`src/rtl/rdseq_pkg.sv`:
```
// rdseq_pkg -- shared definitions for the read sequencer.
//   rdseq_state_t : FSM state encoding (IDLE, READ, HOLD, DONE)
//   DEF_ADDR_W    : default address width of the read interface
//   DEF_DATA_W    : default data width of the read interface
package rdseq_pkg;

  localparam int DEF_ADDR_W = 16;
  localparam int DEF_DATA_W = 16;

  typedef enum logic [1:0] {
    ST_IDLE = 2'd0,
    ST_READ = 2'd1,
    ST_HOLD = 2'd2,
    ST_DONE = 2'd3
  } rdseq_state_t;

endpackage

```
`src/rtl/read_sequencer.sv`:
```
// read_sequencer -- issues a burst of reads to a combinational responder and
// hands each word to a valid/ready consumer, keeping a running checksum.
//
// Ports:
//   clk        rising-edge clock
//   reset      synchronous active-high reset (aborts any burst, no done pulse)
//   start      burst request, only looked at while idle
//   base       first address of the burst (sampled with start)
//   count      words to read, 0..2^ADDR_W (sampled with start)
//   mem_addr   address to the responder, always the current read address
//   mem_data   responder data, valid in the same cycle as mem_addr
//   out_valid  out_data/out_addr hold a captured word
//   out_ready  consumer accepts the word when out_valid && out_ready
//   out_data   captured read data
//   out_addr   address the captured word came from
//   busy       high whenever not idle
//   done       one-cycle pulse when a burst completes
//   sum        checksum of accepted words, modulo 2^DATA_W
module read_sequencer
  import rdseq_pkg::*;
#(
  parameter int ADDR_W = DEF_ADDR_W,
  parameter int DATA_W = DEF_DATA_W
) (
  input  logic              clk,
  input  logic              reset,
  input  logic              start,
  input  logic [ADDR_W-1:0] base,
  input  logic [ADDR_W:0]   count,
  output logic [ADDR_W-1:0] mem_addr,
  input  logic [DATA_W-1:0] mem_data,
  output logic              out_valid,
  input  logic              out_ready,
  output logic [DATA_W-1:0] out_data,
  output logic [ADDR_W-1:0] out_addr,
  output logic              busy,
  output logic              done,
  output logic [DATA_W-1:0] sum
);

  localparam logic [ADDR_W:0]   REM_ONE  = (ADDR_W+1)'(1);
  localparam logic [ADDR_W-1:0] ADDR_INC = ADDR_W'(1);

  rdseq_state_t      r_state;
  logic [ADDR_W-1:0] r_addr;
  // One bit wider than the address so a full 2^ADDR_W burst fits.
  logic [ADDR_W:0]   r_remaining;
  logic              r_out_valid;
  logic [DATA_W-1:0] r_out_data;
  logic [ADDR_W-1:0] r_out_addr;
  logic [DATA_W-1:0] r_sum;
  logic              r_busy;
  logic              r_done;

  // busy and done are registered alongside the state transition so they
  // always match the state being entered.
  always_ff @(posedge clk) begin
    if (reset) begin
      r_state     <= ST_IDLE;
      r_addr      <= '0;
      r_remaining <= '0;
      r_out_valid <= 1'b0;
      r_out_data  <= '0;
      r_out_addr  <= '0;
      r_sum       <= '0;
      r_busy      <= 1'b0;
      r_done      <= 1'b0;
    end else begin
      r_done <= 1'b0;
      case (r_state)
        ST_IDLE: begin
          if (start) begin
            r_sum  <= '0;
            r_busy <= 1'b1;
            if (count != '0) begin
              r_addr      <= base;
              r_remaining <= count;
              r_state     <= ST_READ;
            end else begin
              r_done  <= 1'b1;
              r_state <= ST_DONE;
            end
          end
        end
        ST_READ: begin
          // Responder is combinational: capture its answer this cycle.
          r_out_data  <= mem_data;
          r_out_addr  <= r_addr;
          r_out_valid <= 1'b1;
          r_state     <= ST_HOLD;
        end
        ST_HOLD: begin
          if (out_ready) begin
            r_out_valid <= 1'b0;
            r_sum       <= r_sum + r_out_data;
            if (r_remaining == REM_ONE) begin
              r_done  <= 1'b1;
              r_state <= ST_DONE;
            end else begin
              r_addr      <= r_addr + ADDR_INC;
              r_remaining <= r_remaining - REM_ONE;
              r_state     <= ST_READ;
            end
          end
        end
        ST_DONE: begin
          r_busy  <= 1'b0;
          r_state <= ST_IDLE;
        end
        default: begin
          r_busy  <= 1'b0;
          r_state <= ST_IDLE;
        end
      endcase
    end
  end

  assign mem_addr  = r_addr;
  assign out_valid = r_out_valid;
  assign out_data  = r_out_data;
  assign out_addr  = r_out_addr;
  assign busy      = r_busy;
  assign done      = r_done;
  assign sum       = r_sum;

endmodule
```
`config.mk`:
```
export PLATFORM = asap7
export DESIGN_NAME = read_sequencer
export DESIGN_NICKNAME = d
export VERILOG_FILES = /design/src/rtl/rdseq_pkg.sv /design/src/rtl/read_sequencer.sv
export SDC_FILE = /design/constraint.sdc
export NUM_CORES = 1
export LEC_CHECK = 0
export ABC_AREA = 1
export CAP_MARGIN = 20
export CELL_PAD_IN_SITES_DETAIL_PLACEMENT = 0
export CELL_PAD_IN_SITES_GLOBAL_PLACEMENT = 1
export CORE_MARGIN = 1.5
export CORE_UTILIZATION = 50
export CORNER = TC
export DETAILED_ROUTE_END_ITERATION = 10
export DONT_BUFFER_PORTS = 1
export PLACE_DENSITY = 0.88
export SYNTH_ARGS = -nofsm -noshare
export SYNTH_HDL_FRONTEND = slang
export SYNTH_SLANG_ARGS = --single-unit
```
`constraint.sdc`:
```
# times in ps, capacitances in fF
create_clock -name clk -period 562 [get_ports clk]
set_input_delay 28.1 -clock clk [delete_from_list [all_inputs] [get_ports clk]]
set_output_delay 28.1 -clock clk [all_outputs]
set_load 2 [all_outputs]
```
==> impl_metrics.env, run 1 <==
export IMPL_syn_nets=814
export IMPL_slew_headroom_pct=21.1
export IMPL_drive_above_1_share_pct=32.0
export IMPL_finalCritPeriodShare_pct=79.4
export IMPL_ys_ff_latch=86
export IMPL_postSynthAreaPerCell_sq_um=0.115
export IMPL_max_cap_viol_count=0
export IMPL_cts_tree="built"
export IMPL_hold_class="input port to flip-flop"
export IMPL_fp_dieW_um=16.2
export IMPL_grt_max_degree=48
export IMPL_grt_pass1_wl_um=3120
export IMPL_synth_async_reset_ratio_pct=0
export IMPL_num_rows=48
export IMPL_crit_arrival_ps=498
export IMPL_tightest_slew_ps=252
export IMPL_drt_total_wl_um=1960
export IMPL_swShare_pct=31.4
export IMPL_p_sw_mw=0.150
export IMPL_drt_pass1_iter_count=4
export IMPL_crit_chain="INVx4, NAND2x2, BUFx3, INVx1, BUFx3, NOR2x1, INVx1, OAI21x1, AO21x1, AOI21x1"
export IMPL_area_delta_synth_final_pct=11.4
export IMPL_timing_fmax_mhz=2240
export IMPL_vias=6501
export IMPL_clkLatencyLatePin_ps=65
export IMPL_nFillCells=944
export IMPL_ant_nets=0
export IMPL_numPortBuffers=0
export IMPL_dieHeight_um=16.2
export IMPL_netlist_area_sq_um=87.8
export IMPL_path_delay_family="buffers and inverters"
export IMPL_yosys_area_top_type="DFFHQNx1"
export IMPL_cts_inserted_buffers=9
export IMPL_r2r_setup_slack_ps=116
export IMPL_pwr_density_cell_mw_per_mm2=4890
export IMPL_crit_slowest_cell="INVx1"
export IMPL_yosys_area_top_type_share_pct=28.6
export IMPL_syn_instance_count=760
export IMPL_synthTopCellsByArea="DFFHQNx1 29%, OA21x2 10%, AOI21x1 8.6%"
export IMPL_grt_usage_pct=9.10
export IMPL_worst_setup_path_end_kind="flip-flop"
export IMPL_vdd_drop_max_v=0.00174
export IMPL_pwr_share_clk_pct=28.4
export IMPL_worstPathMaxFanout=38
export IMPL_setup_viol=0
export IMPL_combPwrFrac_pct=27.4
export IMPL_vias_per_cell=6.88
export IMPL_io_pins=120
export IMPL_wl_m4_um=207
export IMPL_htreeDepth=3
export IMPL_whs_ps=4.47
export IMPL_critPathRequiredTime_ps=614
export IMPL_route_detailed_drc=0
export IMPL_wl_m2_um=686
export IMPL_synthDistinctLibCells=35
export IMPL_postCtsSetupBuffers=0
export IMPL_rsz0062_at_grt="false"
export IMPL_fin_skew_ps=4.39
export IMPL_ys_seq_area_share_pct=28.6
export IMPL_hpwl_um=1450
export IMPL_overflow=0
export IMPL_routedWlPerCell_um=2.08
export IMPL_clockRootBuffer="BUFx4"
export IMPL_cp_slowest_stage_delay_ps=83
export IMPL_postCtsHoldBufs=94
export IMPL_ys_flop_type="DFFHQNx1"
export IMPL_path_buf_inv=5
export IMPL_hold_viol_final=0
export IMPL_core_region_area_sq_um=171
export IMPL_seqPwrFrac_pct=44.2
export IMPL_timing_final_crit_period_ps=446
export IMPL_ctsResizeCount=0
export IMPL_initial_core_util_pct=51.2
export IMPL_drt_iter0_markers=111
export IMPL_leakage_nw=83.2
export IMPL_antenna_cells=0
export IMPL_cts_sinks=86
export IMPL_internal_power_mw=0.328
export IMPL_finalSetupTns_ps=0
export IMPL_die_area_sq_um=264
export IMPL_wl_m3_um=986
export IMPL_routabilityCongestion=0.563
export IMPL_cts_clk_slew_worst_paths_ps=27
export IMPL_grt_pass1_vias=6471
export IMPL_cts_path_max_buffers=2
export IMPL_cp_start_kind="flip-flop"
export IMPL_finalNetCount=898
export IMPL_slew_violations=0
export IMPL_status="finished, final reports clean"
export IMPL_yosysWarnings=1
export IMPL_worst_setup_path_type="flip-flop to flip-flop"
## cell families after synthesis
family	count (synthesis)	share of synthesized area [%]
buffers and inverters	166	9.90
AO/OA/AOI/OAI	252	30.9
AND/OR/NAND/NOR	228	25.6
flip-flops	86	28.6
adder cells (fa/ha/maj)	5	0.831
XOR/XNOR	23	4.20
## per-stage QoR
step                      utilization (%)  power (mW)  area, sq um  setup WS (ps)  instances
after floorplan                         -       0.327         87.8            247        760
after global placement               51.5       0.332         88.2            135        828
after detailed placement             51.5       0.334         88.2            127        828
after CTS                            56.7       0.480         97.3            126        938
after global routing                 57.0       0.493         97.8            107        945
final                                57.0       0.478         97.8            116        945
## cells in the mapped netlist (2+ instances only)
library cell  instances
AND2x2               25
AND3x1               13
AND4x1                2
AO21x1               41
AO32x1                3
AOI211x1              2
AOI21x1              65
BUFx2                24
BUFx4f                3
BUFx6f                3
DFFHQNx1             86
INVx1               130
INVx2                 2
MAJx2                 4
NAND2x1              84
NAND2x2               2
NAND3x1              18
NOR2x1               67
NOR2x2                2
NOR3x1               10
OA211x2               2
OA21x2               86
OAI21x1              50
OAI22x1               2
OR3x1                 3
XNOR2x2               2
XOR2x2               21
## registers in the layout, indices dropped and copies added (netlist names)
signal / count
r_state: 2
out_addr: 16
out_valid: 1
mem_addr: 16
sum: 16
busy: 1
done: 1
out_data: 16
r_remaining: 17
## power by group through the flow
stage / Combinational, mW / Clock [mW] / Sequential, mW
3_3_place_gp: 0.113 / 0 / 0.219
5_1_grt: 0.138 / 0.143 / 0.212
3_5_place_dp: 0.115 / 0 / 0.219
6_report: 0.131 / 0.136 / 0.211
2_1_floorplan: 0.110 / 0 / 0.217
4_1_cts: 0.131 / 0.138 / 0.211
## per-layer routing
layer  vias to the layer above  GRT usage (%)  share of wire [%]
M1                        2600              -                  -
M2                        3491           17.8                 35
M3                         330           19.6                 50
M4                          80           4.30                 11
M5                           0           2.39                4.1
M6                           0              0                  0
M7                           -              0                  0
## final timing paths
check | from | to | cells after the start
worst max register to register | r_state[1] | r_remaining[13] | 10
worst min register to register | mem_addr[4] | mem_addr[4] | 1
worst min-delay path | base[12] | mem_addr[12] | 5
worst max-delay path | r_state[1] | r_remaining[13] | 10
## worst min-delay path: stages
cell and delay, ps:
BUFx2 16, NOR2x1 12, NOR2x1 13, OAI21x1 9
AOI21x1 8
## layout by cell type (no fill, tap or decap), types with 4 or more instances in the layout
cell / instances
AND2x2: 25
AND3x1: 13
AO21x1: 41
AOI21x1: 65
BUFx2: 102
BUFx4: 9
DFFHQNx1: 86
INVx1: 129
MAJx2: 4
NAND2x1: 84
NAND3x1: 18
NOR2x1: 67
NOR3x1: 10
OA21x2: 86
OAI21x1: 50
XOR2x2: 21
## layout make-up
| type | instances | area (sq um) | area share, % |
|---|---|---|---|
| Clock buffer | 16 | 2.19 | 2.24 |
| Multi-Input combinational cell | 508 | 54.0 | 55.2 |
| Sequential cell | 86 | 25.1 | 25.6 |
| Inverter | 135 | 6.08 | 6.22 |
| Tap cell | 96 | 2.80 | 2.86 |
| Timing Repair Buffer | 104 | 7.63 | 7.80 |
No activity file was read; power rests on OpenSTA's default activity.
==> inputs of run 2 (changes only) <==
--- a/config.mk
+++ b/config.mk
@@ -10,11 +10,11 @@
 export CELL_PAD_IN_SITES_DETAIL_PLACEMENT = 0
 export CELL_PAD_IN_SITES_GLOBAL_PLACEMENT = 1
 export CORE_MARGIN = 1.5
-export CORE_UTILIZATION = 50
+export CORE_UTILIZATION = 49
 export CORNER = TC
 export DETAILED_ROUTE_END_ITERATION = 10
 export DONT_BUFFER_PORTS = 1
-export PLACE_DENSITY = 0.88
+export PLACE_DENSITY = 0.86
 export SYNTH_ARGS = -nofsm -noshare
 export SYNTH_HDL_FRONTEND = slang
 export SYNTH_SLANG_ARGS = --single-unit
==> constraint.sdc (replaced) <==
# times in ps, capacitances in fF
create_clock -name clk -period 450 [get_ports clk]
set_input_delay 22.5 -clock clk [delete_from_list [all_inputs] [get_ports clk]]
set_output_delay 22.5 -clock clk [all_outputs]
set_load 2 [all_outputs]
==> impl_metrics.env, run 2 (same netlist as run 1, synthesis figures left out) <==
export IMPL_design_area_sq_um=98.1
export IMPL_grt_pass1_vias=6384
export IMPL_largest_reg_flops=17
export IMPL_hold_class="input port to flip-flop"
export IMPL_fp_dieW_um=16.4
export IMPL_r2r_end="r_remaining[9]"
export IMPL_finalNetCount=909
export IMPL_r2r_start="r_state[0]"
export IMPL_overflow=0
export IMPL_grt_pass1_wl_um=3120
export IMPL_finalSetupTns_ps=0
export IMPL_cts_sinks=86
export IMPL_initial_core_util_pct=49.7
export IMPL_slew_headroom_pct=20.2
export IMPL_worstPathMaxFanout=15
export IMPL_numPortBuffers=0
export IMPL_critPathRequiredTime_ps=498
export IMPL_cts_inserted_buffers=9
export IMPL_placed_area_sq_um=88.5
export IMPL_drive_above_1_share_pct=32.8
export IMPL_hold_path_startpoint="base[11]"
export IMPL_cp_start_kind="flip-flop"
export IMPL_core_region_area_sq_um=176
export IMPL_pwr_density_cell_mw_per_mm2=5750
export IMPL_r2r_cells=8
export IMPL_cts_tree="built"
export IMPL_finalCritPeriodShare_pct=95.6
export IMPL_hold_viol_final=0
export IMPL_fin_skew_ps=4.76
export IMPL_worst_setup_path_end_kind="flip-flop"
export IMPL_tightest_slew_ps=255
export IMPL_area_delta_synth_final_pct=11.7
export IMPL_final_common_cell="INVx1"
export IMPL_r2r_setup_slack_ps=20
export IMPL_timing_final_crit_period_ps=430
export IMPL_route_detailed_drc=0
export IMPL_io_pins=120
export IMPL_worst_setup_path_type="flip-flop to flip-flop"
export IMPL_cp_startpoint="r_state[0]"
export IMPL_cts_clk_slew_worst_paths_ps=28
export IMPL_clockRootBuffer="BUFx4"
export IMPL_htreeDepth=3
export IMPL_nFillCells=967
export IMPL_layout_common_cells="129 x INVx1, 111 x BUFx2, 86 x OA21x2, 86 x DFFHQNx1, 84 x NAND2x1"
export IMPL_status="finished, final reports clean"
export IMPL_num_rows=49
export IMPL_timing_fmax_mhz=2320
export IMPL_routedWlPerCell_um=2.09
export IMPL_clkLatencyLatePin_ps=65
export IMPL_hpwl_um=1460
export IMPL_top_register="r_remaining"
export IMPL_antenna_cells=0
export IMPL_drt_total_wl_um=2000
export IMPL_vdd_drop_max_v=0.00180
export IMPL_min_path_cells=4
export IMPL_grt_usage_pct=9.06
export IMPL_whs_ps=4.69
export IMPL_leakage_nw=83.1
export IMPL_vias=6615
export IMPL_dieHeight_um=16.4
export IMPL_drt_iter0_markers=112
export IMPL_max_cap_viol_count=0
export IMPL_routabilityCongestion=0.581
export IMPL_ant_nets=0
export IMPL_vias_per_cell=6.91
export IMPL_cts_path_max_buffers=2
export IMPL_postCtsSetupBuffers=0
export IMPL_drt_pass1_iter_count=3
export IMPL_die_area_sq_um=268
export IMPL_setup_viol=0
export IMPL_crit_arrival_ps=478
export IMPL_ctsResizeCount=0
export IMPL_whs_endpoint="mem_addr[11]"
export IMPL_slew_violations=0
export IMPL_grt_max_degree=48
[run 2: cell types whose count changed in the layout (fill, tap and decap cells not counted)]
cell / change
BUFx10: -2
BUFx2: +9
BUFx24: -1
BUFx3: +2
INVx3: +1
INVx5: +1
NOR2x1: +1
[run 2: cell type report]
cell class | count | area [sq um] | share of cell area (%)
Inverter | 135 | 6.08 | 6.20
Clock buffer | 14 | 1.41 | 1.44
Timing Repair Buffer | 114 | 8.38 | 8.55
Sequential cell | 86 | 25.1 | 25.6
Clock inverter | 2 | 0.175 | 0.178
Tap cell | 98 | 2.86 | 2.91
Multi-Input combinational cell | 509 | 54.1 | 55.2
[run 2: what timing repair did]
item	4_1_cts	5_1_grt
endpoints found under the hold margin	63	2
endpoints found under the setup margin	0	2
hold buffers	107	2
[run 2: worst max-delay path by stage]
stage	endpoint	cells after the start
4_1_cts	mem_addr[2]	9
6_report	r_remaining[9]	8
2_1_floorplan	mem_addr[2]	10
5_1_grt	r_remaining[9]	8
3_3_place_gp	mem_addr[2]	9
3_5_place_dp	mem_addr[2]	9
[run 2: per-layer routing]
metal | wire, um | track usage [%]
M7 | 0 | 0
M6 | 0 | 0
M5 | 88 | 2.89
M4 | 213 | 3.15
M3 | 973 | 18.6
M2 | 721 | 19.4
[run 2: critical path: stages, from the launching register on]
cell	delay, ps
DFFHQNx1	89
NAND2x2	38
NOR2x2	41
INVx5	27
NAND2x2	27
INVx3	40
NOR2x1	83
AO21x1	46
AOI21x1	12
[run 2: where the power goes]
group	internal [mW]	leakage (nW)	total [mW]	switching, mW
logic	0.0722	62.0	0.166	0.0938
clock network	0.0548	1.82	0.134	0.0793
registers	0.248	19.2	0.264	0.0157
total	0.375	83.1	0.564	0.189
[run 2: per-stage QoR]
step | power (mW) | setup WS [ps] | cells | util [%]
floorplan | 0.409 | 135 | 760 | -
global placement | 0.415 | 27.2 | 832 | 50.1
detailed placement | 0.417 | 17.5 | 832 | 50.1
CTS | 0.566 | 16.5 | 955 | 55.4
global route | 0.582 | -0.459 | 958 | 55.6
finish | 0.564 | 19.8 | 958 | 55.6
==> inputs of run 3 (changes only) <==
--- a/config.mk
+++ b/config.mk
@@ -9,6 +9,7 @@
 export CAP_MARGIN = 20
 export CELL_PAD_IN_SITES_DETAIL_PLACEMENT = 0
 export CELL_PAD_IN_SITES_GLOBAL_PLACEMENT = 1
+export CORE_ASPECT_RATIO = 1.75
 export CORE_MARGIN = 1.5
 export CORE_UTILIZATION = 49
 export CORNER = TC
==> impl_metrics.env, run 3 (same netlist as run 1, synthesis figures left out) <==
export IMPL_status="finished, final reports clean"
export IMPL_critPathRequiredTime_ps=504
export IMPL_finalCritPeriodShare_pct=95.4
export IMPL_route_detailed_drc=0
export IMPL_htreeDepth=3
export IMPL_crit_chain="INVx4, NAND2x2, NOR2x2, INVx5, NAND2x2, INVx3, NOR2x2, OA21x2, OA21x2"
export IMPL_finalNetCount=908
export IMPL_r2r_end="mem_addr[2]"
export IMPL_area_delta_synth_final_pct=13.0
export IMPL_whs_endpoint="r_state[1]"
export IMPL_initial_core_util_pct=49.5
export IMPL_hold_path_startpoint="out_ready"
export IMPL_final_common_cell="INVx1"
export IMPL_cp_slowest_stage_delay_ps=80
export IMPL_hold_viol_final=0
export IMPL_leakage_nw=83.6
export IMPL_cp_start_kind="flip-flop"
export IMPL_io_pins=120
export IMPL_rsz0062_at_grt="false"
export IMPL_grt_usage_pct=9.13
export IMPL_num_rows=65
export IMPL_path_buf_inv=3
export IMPL_grt_pass1_vias=6514
export IMPL_finalSetupTns_ps=0
export IMPL_p_total_mw=0.577
export IMPL_grt_max_degree=48
export IMPL_pwr_density_cell_mw_per_mm2=5820
export IMPL_die_area_sq_um=272
export IMPL_top_register="r_remaining"
export IMPL_path_delay_family="simple AND/OR/NAND/NOR gates"
export IMPL_tightest_slew_ps=249
export IMPL_r2r_setup_slack_ps=21
export IMPL_core_region_area_sq_um=177
export IMPL_cts_clk_slew_worst_paths_ps=27
export IMPL_cts_tree="built"
export IMPL_drt_total_wl_um=2050
export IMPL_nFillCells=972
export IMPL_grt_pass1_wl_um=3230
export IMPL_worstPathMaxFanout=29
export IMPL_fin_skew_ps=4.85
export IMPL_slew_headroom_pct=22.3
export IMPL_clkLatencyLatePin_ps=66
export IMPL_worst_setup_path_type="flip-flop to flip-flop"
export IMPL_r2r_start="r_state[1]"
export IMPL_crit_slowest_cell="NOR2x2"
export IMPL_cts_inserted_buffers=9
export IMPL_drt_pass1_iter_count=4
export IMPL_routedWlPerCell_um=2.08
export IMPL_cts_path_max_buffers=2
export IMPL_setup_viol=0
export IMPL_timing_fmax_mhz=2330
export IMPL_drt_iter0_markers=76
export IMPL_layout_common_cells="129 x INVx1, 108 x BUFx2, 86 x OA21x2"
export IMPL_dieHeight_um=20.7
export IMPL_drive_above_1_share_pct=32.9
export IMPL_hold_class="input port to flip-flop"
export IMPL_r2r_cells=9
export IMPL_worst_setup_path_end_kind="flip-flop"
export IMPL_timing_final_crit_period_ps=429
export IMPL_numPortBuffers=0
export IMPL_min_path_cells=4
export IMPL_overflow=0
export IMPL_vias_per_cell=6.61
export IMPL_vdd_drop_max_v=0.00207
export IMPL_antenna_cells=0
export IMPL_crit_arrival_ps=483
export IMPL_vias=6542
export IMPL_routabilityCongestion=0.519
export IMPL_max_cap_viol_count=0
export IMPL_slew_violations=0
export IMPL_postCtsSetupBuffers=0
export IMPL_ant_nets=0
export IMPL_clockRootBuffer="BUFx4"
export IMPL_largest_reg_flops=17
export IMPL_fp_dieW_um=13.1
export IMPL_cts_sinks=86
export IMPL_hpwl_um=1570
==> run 3: cell types whose count changed in the layout (fill, tap and decap cells not counted), sizes merged <==
cell | before | now
NOR2 | 70 | 69
INV | 137 | 138
BUF | 128 | 127
==> run 3: worst max path at each step <==
stage,from,to,slack (ps),cells after the start
6_report,r_state[1],mem_addr[2],21,9
5_1_grt,r_state[1],mem_addr[2],4,9
3_5_place_dp,r_state[1],mem_addr[2],21,9
3_3_place_gp,r_state[1],mem_addr[2],29,9
2_1_floorplan,r_state[1],mem_addr[2],135,10
4_1_cts,r_state[0],mem_addr[7],17,9
==> run 3: area by class of cell <==
type | instances | area [sq um] | area share (%)
clock inverters | 3 | 0.292 | 0.294
flip-flops and latches | 86 | 25.1 | 25.3
inverters | 135 | 6.08 | 6.13
repair buffers | 114 | 8.46 | 8.53
multi-input cells | 508 | 54.0 | 54.4
clock buffers | 13 | 1.47 | 1.48
well taps | 130 | 3.79 | 3.82
==> run 3: worst min-delay path, cell delays in order <==
cell and delay, ps:
BUFx2 13, INVx1 16, NAND2x1 19, AOI21x1 11
==> run 3: metrics by stage <==
stage               std cells  hold WS [ps]  util, %  area (sq um)  setup slack, ps
global placement          865          26.6     50.5          89.5             28.8
CTS                       988         0.342     55.9          99.1             17.3
global route              989         0.546     56.0          99.2             3.62
detailed placement        865          26.8     50.5          89.5             21.4
finish                    989          1.30     56.0          99.2             20.9
floorplan                 760          31.4        -          87.8              135
==> run 3: layer usage <==
layer  vias up  wire, um  track usage, %
M1        2620         -               -
M2        3506       606            15.5
M3         322      1190            22.5
M4          94       158            2.51
M5           0        97            3.15
M6           0         0               0
M7           -         0               0
==> run 3: what timing repair did <==
item,CTS,global route
setup endpoints to repair,0,1
endpoints found under the hold margin,63,1
gates resized for setup,0,1
hold buffers,107,1
==> run 3: where the power goes <==
part | internal (mW) | leakage, nW | switching, mW
registers | 0.248 | 19.3 | 0.0156
logic | 0.0728 | 62.2 | 0.0944
clock network | 0.0614 | 2.15 | 0.0843
